[src/rtl/elevator_call_scheduler_if.sv]
// Bundle of call, position, handshake and status signals between the scheduler and its neighbours.
// The slave modport is the scheduler's view of the bundle; the master modport is the environment's view.
interface elevator_call_scheduler_if #(
    parameter int NUM_FLOORS = 7,
    parameter int FLOOR_W    = 3
);
    logic [NUM_FLOORS-1:0] call_req;
    logic [FLOOR_W-1:0]    cur_floor;
    logic                  step_ack;
    logic                  step_req;
    logic                  step_dir;
    logic [NUM_FLOORS-1:0] pending;
    logic                  door_open;
    logic                  dir_up;
    logic                  busy;
    logic                  fault;

    modport master (
        output call_req, cur_floor, step_ack,
        input  step_req, step_dir, pending, door_open, dir_up, busy, fault
    );

    modport slave (
        input  call_req, cur_floor, step_ack,
        output step_req, step_dir, pending, door_open, dir_up, busy, fault
    );
endinterface

[src/rtl/elevator_call_scheduler.sv]
// SCAN call scheduler: latches floor calls, issues one-floor step requests and times the door dwell.
// Define ELEV_DOOR_REOPEN_EN to make a call at the current floor extend an open door's dwell.
module elevator_call_scheduler #(
    parameter int NUM_FLOORS  = 7,
    parameter int FLOOR_W     = 3,
    parameter int DOOR_CYCLES = 250_000_000,
    parameter int DOOR_W      = 28
) (
    input  logic                      clk,
    input  logic                      rst,
    elevator_call_scheduler_if.slave  bus
);
    localparam logic [1:0] ST_IDLE = 2'd0;
    localparam logic [1:0] ST_STEP = 2'd1;
    localparam logic [1:0] ST_DOOR = 2'd2;

    localparam logic [DOOR_W-1:0] DOOR_LOAD = DOOR_W'(DOOR_CYCLES - 1);

    logic [1:0]            r_state;
    logic [NUM_FLOORS-1:0] r_pending;
    logic                  r_step_req;
    logic                  r_step_dir;
    logic                  r_door_open;
    logic                  r_dir_up;
    logic                  r_fault;
    logic [DOOR_W-1:0]     r_timer;

    logic [1:0]            w_state_next;
    logic                  w_step_req_next;
    logic                  w_step_dir_next;
    logic                  w_door_next;
    logic                  w_dir_up_next;
    logic [DOOR_W-1:0]     w_timer_next;
    logic                  w_enter_door;

    logic [FLOOR_W:0]      w_cur_ext;
    logic [NUM_FLOORS-1:0] w_here_vec;
    logic [NUM_FLOORS-1:0] w_above_vec;
    logic [NUM_FLOORS-1:0] w_below_vec;
    logic [NUM_FLOORS-1:0] w_clear_mask;
    logic                  w_here;
    logic                  w_above;
    logic                  w_below;
    logic                  w_fault;

    // One extra bit so floor NUM_FLOORS+1 comparisons cannot wrap.
    assign w_cur_ext = {1'b0, bus.cur_floor};

    generate
        for (genvar gi = 0; gi < NUM_FLOORS; gi++) begin : g_floor
            assign w_here_vec[gi]  = (w_cur_ext == (FLOOR_W+1)'(gi + 1));
            assign w_above_vec[gi] = r_pending[gi] && (w_cur_ext <= (FLOOR_W+1)'(gi));
            assign w_below_vec[gi] = r_pending[gi] && (w_cur_ext >= (FLOOR_W+1)'(gi + 2));
        end
    endgenerate

    assign w_here  = |(r_pending & w_here_vec);
    assign w_above = |w_above_vec;
    assign w_below = |w_below_vec;
    assign w_fault = (bus.cur_floor == '0) || (w_cur_ext > (FLOOR_W+1)'(NUM_FLOORS));

`ifdef ELEV_DOOR_REOPEN_EN
    logic w_call_here;
    assign w_call_here = |(bus.call_req & w_here_vec);
`endif

    always_comb begin
        w_state_next    = r_state;
        w_step_req_next = r_step_req;
        w_step_dir_next = r_step_dir;
        w_door_next     = r_door_open;
        w_dir_up_next   = r_dir_up;
        w_timer_next    = r_timer;
        w_enter_door    = 1'b0;
        if (w_fault) begin
            w_state_next    = ST_IDLE;
            w_step_req_next = 1'b0;
            w_door_next     = 1'b0;
            w_timer_next    = '0;
        end else begin
            case (r_state)
                ST_IDLE: begin
                    if (w_here) begin
                        w_enter_door = 1'b1;
                    end else if (w_above && (r_dir_up || !w_below)) begin
                        w_dir_up_next   = 1'b1;
                        w_state_next    = ST_STEP;
                        w_step_req_next = 1'b1;
                        w_step_dir_next = 1'b1;
                    end else if (w_below) begin
                        w_dir_up_next   = 1'b0;
                        w_state_next    = ST_STEP;
                        w_step_req_next = 1'b1;
                        w_step_dir_next = 1'b0;
                    end
                end
                ST_STEP: begin
                    // A continuing move spends one cycle with step_req low before reasserting.
                    if (!r_step_req) begin
                        w_step_req_next = 1'b1;
                        w_step_dir_next = r_dir_up;
                    end else if (bus.step_ack) begin
                        w_step_req_next = 1'b0;
                        if (w_here) begin
                            w_enter_door = 1'b1;
                        end else if (!(r_dir_up ? w_above : w_below)) begin
                            w_state_next = ST_IDLE;
                        end
                    end
                end
                ST_DOOR: begin
`ifdef ELEV_DOOR_REOPEN_EN
                    if (w_call_here) begin
                        w_timer_next = DOOR_LOAD;
                    end else
`endif
                    if (r_timer == '0) begin
                        w_state_next = ST_IDLE;
                        w_door_next  = 1'b0;
                    end else begin
                        w_timer_next = r_timer - DOOR_W'(1);
                    end
                end
                default: begin
                    w_state_next    = ST_IDLE;
                    w_step_req_next = 1'b0;
                    w_door_next     = 1'b0;
                end
            endcase
            if (w_enter_door) begin
                w_state_next = ST_DOOR;
                w_door_next  = 1'b1;
                w_timer_next = DOOR_LOAD;
            end
        end
    end

    // The current floor's call is cleared on the door-entry edge and throughout the dwell.
    assign w_clear_mask = (w_enter_door || r_state == ST_DOOR) ? w_here_vec : '0;

    always_ff @(posedge clk) begin
        if (rst) begin
            r_state     <= ST_IDLE;
            r_pending   <= '0;
            r_step_req  <= 1'b0;
            r_step_dir  <= 1'b0;
            r_door_open <= 1'b0;
            r_dir_up    <= 1'b1;
            r_fault     <= 1'b0;
            r_timer     <= '0;
        end else begin
            r_state     <= w_state_next;
            r_pending   <= (r_pending | bus.call_req) & ~w_clear_mask;
            r_step_req  <= w_step_req_next;
            r_step_dir  <= w_step_dir_next;
            r_door_open <= w_door_next;
            r_dir_up    <= w_dir_up_next;
            r_fault     <= w_fault;
            r_timer     <= w_timer_next;
        end
    end

    assign bus.step_req  = r_step_req;
    assign bus.step_dir  = r_step_dir;
    assign bus.pending   = r_pending;
    assign bus.door_open = r_door_open;
    assign bus.dir_up    = r_dir_up;
    assign bus.busy      = (r_state != ST_IDLE);
    assign bus.fault     = r_fault;
endmodule

[src/flat_wrapper.sv]
// flat-port wrapper written by rule: the top's interface ports become plain ports
module elevator_call_scheduler_flat 
#(
    parameter int NUM_FLOORS  = 7,
    parameter int FLOOR_W     = 3,
    parameter int DOOR_CYCLES = 250_000_000,
    parameter int DOOR_W      = 28
)
  (clk, rst, bus_call_req, bus_cur_floor, bus_step_ack, bus_step_req, bus_step_dir, bus_pending, bus_door_open, bus_dir_up, bus_busy, bus_fault);
  elevator_call_scheduler_if #(.NUM_FLOORS(NUM_FLOORS), .FLOOR_W(FLOOR_W)) bus_i ();
  input  logic clk;
  input  logic rst;
  input wire logic [$bits(bus_i.call_req)-1:0] bus_call_req;
  input wire logic [$bits(bus_i.cur_floor)-1:0] bus_cur_floor;
  input wire logic [$bits(bus_i.step_ack)-1:0] bus_step_ack;
  output wire logic [$bits(bus_i.step_req)-1:0] bus_step_req;
  output wire logic [$bits(bus_i.step_dir)-1:0] bus_step_dir;
  output wire logic [$bits(bus_i.pending)-1:0] bus_pending;
  output wire logic [$bits(bus_i.door_open)-1:0] bus_door_open;
  output wire logic [$bits(bus_i.dir_up)-1:0] bus_dir_up;
  output wire logic [$bits(bus_i.busy)-1:0] bus_busy;
  output wire logic [$bits(bus_i.fault)-1:0] bus_fault;
  assign bus_i.call_req = bus_call_req;
  assign bus_i.cur_floor = bus_cur_floor;
  assign bus_i.step_ack = bus_step_ack;
  assign bus_step_req = bus_i.step_req;
  assign bus_step_dir = bus_i.step_dir;
  assign bus_pending = bus_i.pending;
  assign bus_door_open = bus_i.door_open;
  assign bus_dir_up = bus_i.dir_up;
  assign bus_busy = bus_i.busy;
  assign bus_fault = bus_i.fault;
  elevator_call_scheduler #(.NUM_FLOORS(NUM_FLOORS), .FLOOR_W(FLOOR_W), .DOOR_CYCLES(DOOR_CYCLES), .DOOR_W(DOOR_W)) u_core (.clk(clk), .rst(rst), .bus(bus_i));
endmodule
[config.mk]
export PLATFORM = asap7
export DESIGN_NAME = elevator_call_scheduler_flat
export DESIGN_NICKNAME = d
export VERILOG_FILES = /design/src/rtl/elevator_call_scheduler_if.sv /design/src/rtl/elevator_call_scheduler.sv /design/src/flat_wrapper.sv
export SDC_FILE = /design/constraint.sdc
export NUM_CORES = 1
export LEC_CHECK = 0
export ABC_AREA = 1
export BUFFER_PORTS_ARGS = -buffer_cell BUFx4_ASAP7_75t_R
export CAP_MARGIN = 20
export CORE_MARGIN = 3
export CORE_UTILIZATION = 50
export CORNER = BC
export CTS_CLUSTER_DIAMETER = 40
export DETAILED_ROUTE_END_ITERATION = 10
export PLACE_DENSITY_LB_ADDON = 0.2
export SLEW_MARGIN = 15
export SYNTH_ARGS = -nofsm -noshare
export SYNTH_HDL_FRONTEND = slang
export SYNTH_SLANG_ARGS = --single-unit
[constraint.sdc]
# times in ps, capacitances in fF
create_clock -name clk -period 230 [get_ports clk]
set_input_delay 46 -clock clk [delete_from_list [all_inputs] [get_ports clk]]
set_output_delay 46 -clock clk [all_outputs]
set_load 10 [all_outputs]
# --- Yosys cells after proc, flatten, opt, wreduce, memory -nomap -nowiden ---
# Cells that the tools add are included.
op_classes:
  addsub: 1
  magnitude_cmp: 15
  eq_ne: 26
  mux: 35
  n_bitwise: 8
  reduce_logical: 40
ops:
  columns: ["op", "n"]
  rows:
  - ["two-way mux 28 bit", 3]
  - ["logical NOT 28 bit", 1]
  - ["subtractor 28 x 1 -> 28 bit, second input constant", 1]
  - ["OR reduction 7 bit", 3]
  - ["two-way mux 2 bit", 9]
  - ["two-way mux 1 bit", 17]
  - ["logical AND 1 bit", 15]
  - ["bitwise AND 7 bit", 2]
  - ["AND reduction 7 bit", 2]
  - ["equality test 3 bit, second input constant", 4]
  - [">= comparator 3 bit, second input constant", 4]
  - ["inequality test 2 bit, second input constant", 6]
  - ["<= comparator 3 bit, second input constant", 3]
  - ["inequality test 3 bit, second input constant", 3]
  - ["nonzero test 2 bit", 4]
  - ["two-way mux 7 bit", 1]
  - ["inverter 7 bit", 1]
  - ["bitwise OR 7 bit", 1]
  - ["equality test 3 x 2 -> 1 bit, second input constant", 2]
  - [">= comparator 3 x 2 -> 1 bit, second input constant", 2]
  - ["<= comparator 3 x 1 -> 1 bit, second input constant", 2]
  - ["<= comparator 3 x 2 -> 1 bit, second input constant", 2]
  - ["inequality test 2 x 1 -> 1 bit, second input constant", 3]
  - ["inequality test 3 x 1 -> 1 bit, second input constant", 2]
  - ["21 further kinds", 32]
word_totals:
  register_bits: 42
  inputBits: 13
  output_inout_bits: 13
  word_cells: 135

# --- Logic depth before layout (Yosys ltp) ---
# Gate-level depths: netlist of the first run.
logic_depth:
  depth_word: 13
  ltp_mapped: 13
  depth_no_buf: 12

# --- Least setup slack after synthesis of the first run ---
# OpenSTA, ideal clock, no wires.
synth_path:
  kind: "reg-to-reg"
  from: "reg u_core.r_timer[0]"
  to: "reg u_core.r_timer[11]"
  setup_ps: 12.8
  arrival_time_ps: 233.8
  required_time_ps: 217.2
  slack_ps: -16.6
  stages_incl_launch_ff: 12
  path_buffers: 1
  synth_period_minus_slack_ps: 246.6
  cell_sequence: "DFFHQNx1 NAND2x2 NOR2x2 NAND2x2 NOR2x2 NAND3x2 NOR2x2 NAND2x2 OAI21x1 BUFx6f NAND2x1 AOI21x1"
synth_via:
  elab_chain_cells: 3
  elab_cells_between_ends: 4
  classes_between: "1 x add/sub; 1 x bitwise; 2 x reduce/logical"
synth_lines:
  columns: ["element", "line", "source"]
  rows:
  - ["start, declared", "elevator_call_scheduler.sv:26", "logic [DOOR_W-1:0] r_timer;"]
  - ["start signal, assigned", "elevator_call_scheduler.sv:159", "r_timer <= w_timer_next;"]
  - ["parallel branches: the longest is 3 deep, another holds subtractor 28 x 1 -> 28 bit", null, null]
# Several ways; the timed one is not identified.
# A chain may end at the register's enable or synchronous reset.

# --- Worst setup path in the final report of the first run ---
layout_path:
  from: "reg u_core.r_timer[7]"
  to: "reg u_core.r_timer[20]"
# The elaborated chain is that of the path after synthesis.

==> run metrics, run 1 <==
status=complete, no violations; Hold Crit Start=rst; CTS Buf Count=5; Ports=26; dpl ws=-5.293 ps; Worst setup SP type=flip-flop; Tcrit/Tclk final=0.9506; DRC errors left=0; Yosys top cell area share=0.2873; CTS tree=built; Synth Net Count=370; # rows=33; Reg2Reg Depth=11; Area Overhead vs Synth=18.78%; die area=about 230 um^2; Worst R2R End=u_core.r_timer[20]$_SDFFE_PP0P_; Adder-Cell Fraction of Synth Area=0; Clock Skew=slightly above 5 ps; Die W=approximately 15 um; top_reg_cell synth=DFFHQNx1; worst hold path type=in2reg; proportion of layout cells with a drive suffix above 1=0.2919; final cell count without fillers=between 400 and 500; total grt overflow=0; Post-Syn Area=roughly 43 um^2; critical path fanouts, max=6; setup violators final=0; CP Data Arrival Time=260 ps; Period minus WS final=roughly 220 ps; initial core utilization=0.5212; drt wl/cell=approximately 1.6 um; Max Cap Violations=0; Worst Tran Pin Value=61.19 ps; CP bufs+invs=1; CP Depth=11; Clock Root Buffer=BUFx2; Core ar.=approximately 82 um^2; count leader, synth=AOI21x1; LEAKAGE=approximately 33 nW; Worst Path Required=roughly 270 ps; fin worst setup slack=11.37 ps; drt via density=between 6 and 7; Synth area leaders=DFFHQNx1 29%, AOI21x1 17%, NAND2x1 12%; H-tree levels=2; dominant cell type by area after synthesis=DFFHQNx1; relative slew slack=0.8088; Hold Vio Cnt, Final=0; CTS Hold Bufs=0; n_diodes=0; CP delay by family, top=simple AND/OR/NAND/NOR gates; vias=2,929; post-synthesis sequential area ratio=0.2873; Post-Synthesis Cells=roughly 360; Yosys warnings=1; Crit. Startpoint=u_core.r_timer[7]$_SDFFE_PP0P_; RSZ-0062 raised after global routing=no; xor and xnor area share after synthesis=0.04138; DRT iter0 DRCs=24; CP max-delay cell=DFFHQNx1; post-route antenna net violation count=0; GP Congestion=between 0.5 and 0.6; pin count of the biggest net entering global routing=23; drt pass-1 iters=3; fraction of registers with async set/reset=0; Seq cells post-synth=42; CP peak stage delay=about 45 ps; total routed wirelength=766 um; Pins Over Slew Limit=0; compound-gate portion of the synthesized area=0.2839; main combinational cell family by area after synthesis=simple AND/OR/NAND/NOR gates; Die Height=between 15 and 20 um; maximum VDD drop=~6.2 mV; final net count=430; placed insts=~470; Max Clk Rate=4574 MHz; Mean Syn Cell Area=around 0.12 um^2; global-route wire length before repair=roughly 1.3 mm; worst flop-to-flop path startpoint=u_core.r_timer[7]$_SDFFE_PP0P_; r2r setup slk=11 ps; synth cell count leaders=62 x AOI21x1, 59 x INVx1, 57 x NAND2x1; ordered cell list for the critical path=NAND2x1 > NOR2x1 > NAND2x2 > NOR2x2 > NAND3x2 > NOR2x2 > NAND2x2 > OAI21x1 > BUFx3 > OAI21x1 > AOI21x1; port bufs=25; vias in the first global route=a little under 3,000; total power per unit cell area=approximately 24,000 nW/um^2; hpwl dp=approximately 630 um; Total GRT Usage=0.04168; simple-gate portion of the synthesized area=0.2992; Sinks on Clock Net=42; Synth cell types=31; Clock Latency Late Sink=roughly 42 ps; clock transition at the registers of the reported paths=approximately 32 ps; Worst Setup Path Type=reg2reg; Bufs on Longest Clock Path=2; CP Capture Type=flip-flop; Critical Path End=u_core.r_timer[20]$_SDFFE_PP0P_
-- how the worst min path moves through the flow --
stage | to | depth (start not counted) | slack, ps
floorplan | u_core.bus.door_open$_SDFFE_PP0P_ | 1 | 41
detailed placement | u_core.bus.door_open$_SDFFE_PP0P_ | 1 | 44
CTS | u_core.bus.step_dir$_SDFFE_PP0P_ | 2 | 21
global route | u_core.bus.step_dir$_SDFFE_PP0P_ | 2 | 19
global placement | u_core.bus.step_dir$_SDFFE_PP0P_ | 3 | 44
finish | u_core.bus.step_dir$_SDFFE_PP0P_ | 2 | 20
-- placed cells by master, fill, tap and decap left out, types with 2 or more instances in the layout --
master | Yosys | layout
AND3x1 | 10 | 9
DFFHQNx1 | 42 | 42
OR2x2 | 3 | 3
OAI21x1 | 21 | 21
INVx2 | 2 | 2
BUFx3 | 3 | 27
NAND3x2 | 2 | 2
XOR2x2 | 11 | 11
OA211x2 | 2 | 2
BUFx4f | 0 | 2
OA21x2 | 10 | 10
BUFx6f | 4 | 10
INVx1 | 59 | 59
NAND2x2 | 4 | 4
NAND3x1 | 3 | 3
BUFx4 | 0 | 25
NOR2x2 | 3 | 3
INVx3 | 0 | 2
AO21x1 | 6 | 5
BUFx2 | 3 | 5
NAND2x1 | 57 | 57
OAI22x1 | 2 | 2
NOR2x1 | 27 | 27
AND2x2 | 10 | 10
NOR3x1 | 3 | 3
AOI21x1 | 62 | 62
-- what timing repair did --
action	CTS	global route
resized for setup	0	2
setup buffers	0	2
endpoints found under the setup margin	0	16
-- through the flow --
step	util	total power [W]	TNS (ps)	cell area, um^2	hold WS [ps]
finish	0.6191	0.001215	0	50.64	20.39
global route	0.6191	0.001262	0	50.64	19.30
CTS	0.6164	0.001219	0	50.42	20.86
detailed placement	0.6087	0.001084	-57.12	49.79	43.90
global placement	0.6087	0.001078	-16.57	49.79	44.08
floorplan	-	0.0009564	-248.2	42.73	40.59
-- where the power goes --
group / leakage [nW] / internal [W] / switching, W
Sequential: 6.78 / 0.000333 / 0.0000342
Combinational: 25.6 / 0.000292 / 0.000414
Clock: 0.402 / 0.0000450 / 0.0000966
-- state kept, by name, indices dropped and copies added (netlist names) --
register,flops
u_core.r_timer,28
u_core.bus.step_dir,1
u_core.bus.pending,7
u_core.bus.fault,1
u_core.bus.dir_up,1
u_core.r_state,2
u_core.bus.step_req,1
u_core.bus.door_open,1
-- per-layer routing --
metal  GRT usage  wire (um)
M3       0.08284        378
M2       0.09048        300
M6             0          0
M7             0          0
M4       0.01635         65
M5       0.01211         22
-- kinds of logic after synthesis --
kind of cell | count (synthesis)
compound gates | 105
simple gates | 128
flops | 42
buf+inv | 71
xor+xnor | 11
-- cell type report --
| cell class | instances | area [um^2] |
|---|---|---|
| fill | 448 | 31.16 |
| multi-input combinational | 244 | 26.65 |
| sequential | 42 | 12.25 |
| timing repair buffer | 63 | 6.488 |
| inverter | 61 | 2.697 |
| tap | 66 | 1.925 |
| clock buffer | 6 | 0.4811 |
| clock inverter | 2 | 0.1458 |
-- worst reg2reg max path, stage delays in order, from the launching register on --
cell      delay (ps)
DFFHQNx1          45
NAND2x1           17
NOR2x1            15
NAND2x2           14
NOR2x2            15
NAND3x2           17
NOR2x2            17
NAND2x2           12
OAI21x1           19
BUFx3             27
OAI21x1           12
AOI21x1            9
(Power assumes the default switching activity.)
==> inputs of run 2 (changes only) <==
--- a/config.mk
+++ b/config.mk
@@ -5,10 +5,9 @@
 export SDC_FILE = /design/constraint.sdc
 export NUM_CORES = 1
 export LEC_CHECK = 0
-export ABC_AREA = 1
+export ABC_AREA = 0
 export BUFFER_PORTS_ARGS = -buffer_cell BUFx4_ASAP7_75t_R
 export CAP_MARGIN = 20
-export CORE_MARGIN = 3
 export CORE_UTILIZATION = 50
 export CORNER = BC
 export CTS_CLUSTER_DIAMETER = 40
==> run metrics, run 2 <==
M2 wire length=257 um (-14%); max reg flops=28 (unchanged); drt pass-1 iters=4 (+1); WL M4=39 um (-40%); Clock Root Buffer=BUFx2; M3 WL=281 um (-26%); die area=108.1 um^2 (-53%); Tcrit/Tclk final=0.9529 (+0.002355); Worst Setup Path Type=reg2reg; CP max-delay cell=DFFHQNx1; Max Clk Rate=4563 MHz (-0.25%); setup violators final=0 (unchanged); post-route antenna net violation count=0 (unchanged); ordered cell list for the critical path=AND4x2 > AND4x1 > AND4x2 > AND4x2 > XNOR2x2 > AND2x4; Mean Syn Cell Area=0.1346 um^2 (+13%); status=complete, no violations; Psw=0.0003383 W (-38%); design area=41.42 um^2 (-18%); Worst setup SP type=flip-flop; clock transition at the registers of the reported paths=33 ps (about the same); Largest Register=u_core.r_timer; hpwl dp=452.1 um (-28%); Worst Tran Pin Value=51.13 ps (-10.06 ps); DRC errors left=0 (unchanged); Total GRT Usage=0.07108 (+0.02940); placed insts=352 (-26%); most frequent cells in the layout=42 x DFFHQNx1, 39 x OA21x2, 25 x BUFx4, 24 x INVx1, 23 x AND2x2; top_reg_cell synth=DFFHQNx1; Core ar.=67.80 um^2 (-17%); vias in the first global route=2,306 (-20%); worst hold path type=in2reg; fin worst setup slack=10.83 ps (-0.5416 ps); total grt overflow=0 (unchanged); CTS Buf Count=5 (unchanged); synth cell count leaders=42 x DFFHQNx1, 39 x OA21x2, 25 x INVx1; CTS Hold Bufs=0 (unchanged); Worst Path Required=264 ps (-8 ps); Synth area leaders=DFFHQNx1 35%, OA21x2 11%, XNOR2x2 7.7%; # rows=30 (-9.1%); Period minus WS final=219.2 ps (+0.5416 ps); maximum VDD drop=8.388 mV (+35%); postcts setup bufs=0 (unchanged); RSZ-0062 raised after global routing=no; P_int=0.0006969 W (+4.0%); clock power share=0.240 (+0.123); vias=2,439 (-17%); post-synthesis sequential area ratio=0.3473 (+0.05997); DRT iter0 DRCs=74 (+210%); Die W=10.40 um (-32%); H-tree levels=2 (unchanged); fraction of registers with async set/reset=0 (unchanged); Seq cells post-synth=42 (unchanged); dominant cell type by area after synthesis=DFFHQNx1; Die Height=10.40 um (-32%); CP Data Arrival Time=253 ps (-8 ps); relative slew slack=0.8402 (+0.03145); Area after DPL=40.11 um^2 (-19%); # resized after CTS=0 (unchanged); Area Overhead vs Synth=17.45%; drt via density=6.775 (+12%); Bufs on Longest Clock Path=2 (unchanged); commonest non-fill, non-tap cell in the layout=DFFHQNx1; CP Capture Type=flip-flop; pin count of the biggest net entering global routing=23 (unchanged); Max Cap Violations=0 (unchanged); count leader, synth=DFFHQNx1; total power per unit cell area=24,990 nW/um^2 (+4.1%); switching fraction of total power=0.3268 (-0.1216); Post-Synthesis Cells=262 (-27%); GP Congestion=0.5354 (-0.78%); n_diodes=0 (unchanged); Hold Vio Cnt, Final=0 (unchanged); Yosys top cell area share=0.3473 (+0.05997); Clock Skew=5.264 ps (+0.1189 ps); Seq pwr share=0.351 (+0.049); total routed wirelength=599 um (-22%); Synth Net Count=275 (-26%); dpl ws=10.55 ps (+15.84 ps); Core Util, Final=0.6110 (-0.008105); most frequent cell on the critical path=AND4x2; Synth cell types=38 (+23%); CTS tree=built; Comb power frac=0.409 (-0.172); final cell count without fillers=360 (-26%); TNS Setup=0 ps (unchanged); Sinks on Clock Net=42 (unchanged); Yosys warnings=1 (unchanged); final net count=312 (-27%); Pins Over Slew Limit=0 (unchanged); CP peak stage delay=47 ps (+3 ps); port bufs=25 (unchanged); initial core utilization=0.5202 (-0.0009971); global-route wire length before repair=1.017 mm (-22%); Post-Syn Area=35.27 um^2 (-17%); proportion of layout cells with a drive suffix above 1=0.5000 (+0.2081); LEAKAGE=27.39 nW (-16%); drt wl/cell=1.664 um (+5.1%); Ports=26 (unchanged); critical path fanouts, max=7 (+1); Clock Latency Late Sink=42 ps (about the same)
run 2: cell count changes in the layout (fill, tap and decap cells not counted), moves of 18 or more:
cell     previous run  this run
OA21x2             10        39
INVx1              59        24
NOR2x1             27         9
AOI21x1            62         7
NAND2x1            57         4
OAI21x1            21         1
run 2: kinds of logic (layout without fill, tap and decap cells):
kind of cell              after synthesis  after routing  share of synthesized area
xor gates and xnor gates               17             17                    0.07730
buffers and inverters                  38             76                    0.06325
DFF                                    42             42                     0.3473
AOI/OAI and AO/OA                      77             77                     0.2629
and+or+nand+nor                        88             88                     0.2493
run 2: worst max-delay path, delay by kind of cell, from the launching register on:
kind          cells  cell delay [ps]
simple gates      5              140
flops             1               47
xor+xnor          1               23
run 2: path summary, 6_finish.rpt:
path / from / to / slack, ps / cells past startpoint
min: rst / u_core.bus.step_dir$_SDFFE_PP0P_ / 20 / 2
max: u_core.r_timer[11]$_SDFFE_PP0P_ / u_core.r_timer[24]$_SDFFE_PP0P_ / 11 / 6
min reg2reg: u_core.bus.pending[1]$_SDFF_PP0_ / u_core.bus.pending[1]$_SDFF_PP0_ / 47 / 1
max reg2reg: u_core.r_timer[11]$_SDFFE_PP0P_ / u_core.r_timer[24]$_SDFFE_PP0P_ / 11 / 6
run 2: area by class of cell:
cell class / count / area, um^2
well taps: 60 / 1.750
multi-input cells: 182 / 20.79
flip-flops and latches: 42 / 12.25
repair buffers: 42 / 4.155
fillers: 383 / 26.38
clock inverters: 1 / 0.07290
clock buffers: 7 / 1.239
inverters: 26 / 1.166
run 2: per-stage QoR:
step / total power (W) / hold WS (ps)
2_1_floorplan: 0.0007252 / 43.43
3_3_place_gp: 0.0007961 / 45.03
3_5_place_dp: 0.0007971 / 45.50
4_1_cts: 0.001039 / 19.48
5_1_grt: 0.001063 / 18.72
6_report: 0.001035 / 20.32
run 2: layer usage:
layer	part of all wire	track usage
M2	0.43	0.1667
M3	0.47	0.1341
M4	0.065	0.02217
M5	0.035	0.02344
M6	0	0
M7	0	0
run 2: power groups by stage:
stage | clock [W] | combinational, W | sequential, W
after floorplan | 0 | 0.000349 | 0.000376
after global placement | 0 | 0.000422 | 0.000374
after detailed placement | 0 | 0.000423 | 0.000375
after CTS | 0.000251 | 0.000424 | 0.000364
after global routing | 0.000258 | 0.000439 | 0.000366
final | 0.000248 | 0.000423 | 0.000363
==> inputs of run 3 (changes only) <==
--- a/config.mk
+++ b/config.mk
@@ -8,6 +8,7 @@
 export ABC_AREA = 0
 export BUFFER_PORTS_ARGS = -buffer_cell BUFx4_ASAP7_75t_R
 export CAP_MARGIN = 20
+export CORE_ASPECT_RATIO = 1.5
 export CORE_UTILIZATION = 50
 export CORNER = BC
 export CTS_CLUSTER_DIAMETER = 40
==> run metrics, run 3 (same netlist as run 2, synthesis figures left out) <==
final net count=315 (+0.96%); clock transition at the registers of the reported paths=27 ps (-6 ps); total routed wirelength=620 um (+3.5%); switching fraction of total power=0.3544 (+0.02755); Ports=26 (unchanged); CP Capture Type=flip-flop; pin count of the biggest net entering global routing=22 (-4.3%); Sinks on Clock Net=42 (unchanged); total grt overflow=0 (unchanged); CTS Hold Bufs=0 (unchanged); Seq pwr share=0.396 (+0.045); setup violators final=0 (unchanged); LEAKAGE=26.66 nW (-2.7%); # resized after CTS=0 (unchanged); Bufs on Longest Clock Path=2 (unchanged); Period minus WS final=213.4 ps (-5.761 ps); worst hold path type=in2reg; Total GRT Usage=0.07271 (+0.001630); Worst Tran Pin Value=49.76 ps (-1.369 ps); Largest Register=u_core.r_timer; max reg flops=28 (unchanged); initial core utilization=0.5189 (-0.001339); RSZ-0062 raised after global routing=no; proportion of layout cells with a drive suffix above 1=0.5033 (+0.003311); worst hold stages=2 (unchanged); Tcrit/Tclk final=0.9279 (-0.02505); Worst Setup Path Type=reg2reg; Clock Latency Late Sink=40 ps (-2 ps); Worst setup SP type=flip-flop; Core ar.=67.97 um^2 (+0.26%); H-tree levels=2 (unchanged); relative slew slack=0.8445 (+0.004278); port bufs=25 (unchanged); clock power share=0.138 (-0.102); Clock Skew=3.533 ps (-1.731 ps); fin worst setup slack=16.59 ps (+5.761 ps); Psw=0.0003251 W (-3.9%); CTS tree=built; Clock Root Buffer=BUFx2; hpwl dp=480.9 um (+6.4%); Die W=8.857 um (-15%); die area=108.8 um^2 (+0.65%); most frequent cells in the layout=42 x DFFHQNx1, 39 x OA21x2, 25 x BUFx4, 24 x INVx1, 23 x AND2x2; critical path fanouts, max=7 (unchanged); commonest non-fill, non-tap cell in the layout=DFFHQNx1; global-route wire length before repair=1.016 mm (about the same); Max Cap Violations=0 (unchanged); CP Data Arrival Time=246 ps (-7 ps); Area Overhead vs Synth=16.74%; drt pass-1 iters=3 (-1); n_diodes=0 (unchanged); total power per unit cell area=22,280 nW/um^2 (-11%); CTS Buf Count=5 (unchanged); Pins Over Slew Limit=0 (unchanged); maximum VDD drop=4.430 mV (-47%); Final Power=0.0009174 W (-11%); post-route antenna net violation count=0 (unchanged); drt wl/cell=1.649 um (-0.90%); Reg2Reg Depth=6 (unchanged); Die Height=12.29 um (+18%); Max Clk Rate=4686 MHz (+2.7%); Worst Path Required=263 ps (about the same); DRT iter0 DRCs=17 (-77%); # rows=37 (+23%); drt via density=6.428 (-5.1%); Hold Vio Cnt, Final=0 (unchanged); vias in the first global route=2,327 (+0.91%); status=complete, no violations; TNS Setup=0 ps (unchanged); vias=2,417 (-0.90%); P_int=0.0005922 W (-15%); GP Congestion=0.5765 (+7.7%); Comb power frac=0.466 (+0.057); dpl ws=9.774 ps (-0.7724 ps); postcts setup bufs=0 (unchanged); DRC errors left=0 (unchanged)
==> run 3: final timing paths <==
path | slack [ps] | start | endpoint
worst min-delay path | 21 | rst | u_core.bus.step_dir$_SDFFE_PP0P_
worst max register to register | 17 | u_core.r_timer[11]$_SDFFE_PP0P_ | u_core.r_timer[24]$_SDFFE_PP0P_
worst min register to register | 48 | u_core.bus.pending[3]$_SDFF_PP0_ | u_core.bus.pending[3]$_SDFF_PP0_
worst max-delay path | 17 | u_core.r_timer[11]$_SDFFE_PP0P_ | u_core.r_timer[24]$_SDFFE_PP0P_
==> run 3: per-stage QoR <==
stage / hold WS, ps / std cells / utilization / cell area (um^2)
after floorplan: 43.43 / 262 / - / 35.28
after global placement: 46.34 / 369 / 0.5982 / 40.66
after detailed placement: 45.77 / 369 / 0.5982 / 40.66
after CTS: 20.53 / 376 / 0.6057 / 41.17
after global routing: 18.80 / 376 / 0.6057 / 41.17
final: 21.13 / 376 / 0.6057 / 41.17
==> run 3: layer usage <==
layer,global-route usage,wire length (um)
M7,0,0
M6,0,0
M5,0.02211,15
M4,0.02256,36
M3,0.1684,342
M2,0.1364,226
==> run 3: power by group through the flow <==
| stage | combinational [W] | sequential (W) | clock, W |
|---|---|---|---|
| 6_report | 0.000428 | 0.000363 | 0.000127 |
| 5_1_grt | 0.000442 | 0.000366 | 0.000136 |
| 4_1_cts | 0.000429 | 0.000363 | 0.000129 |
| 3_5_place_dp | 0.000427 | 0.000374 | 0 |
| 3_3_place_gp | 0.000427 | 0.000374 | 0 |
| 2_1_floorplan | 0.000349 | 0.000376 | 0 |
==> run 3: cell type report <==
| class | count | area [um^2] |
|---|---|---|
| fillers | 370 | 26.80 |
| multi-input cells | 182 | 20.79 |
| flip-flops and latches | 42 | 12.25 |
| repair buffers | 45 | 4.301 |
| well taps | 74 | 2.158 |
| inverters | 26 | 1.166 |
| clock buffers | 7 | 0.5103 |
==> run 3: critical path, cell delays in order, from the launching register on <==
cell and delay, ps:
DFFHQNx1 47, AND4x2 30, AND4x1 27, AND4x2 36
AND4x2 30, XNOR2x2 22, AND2x4 13
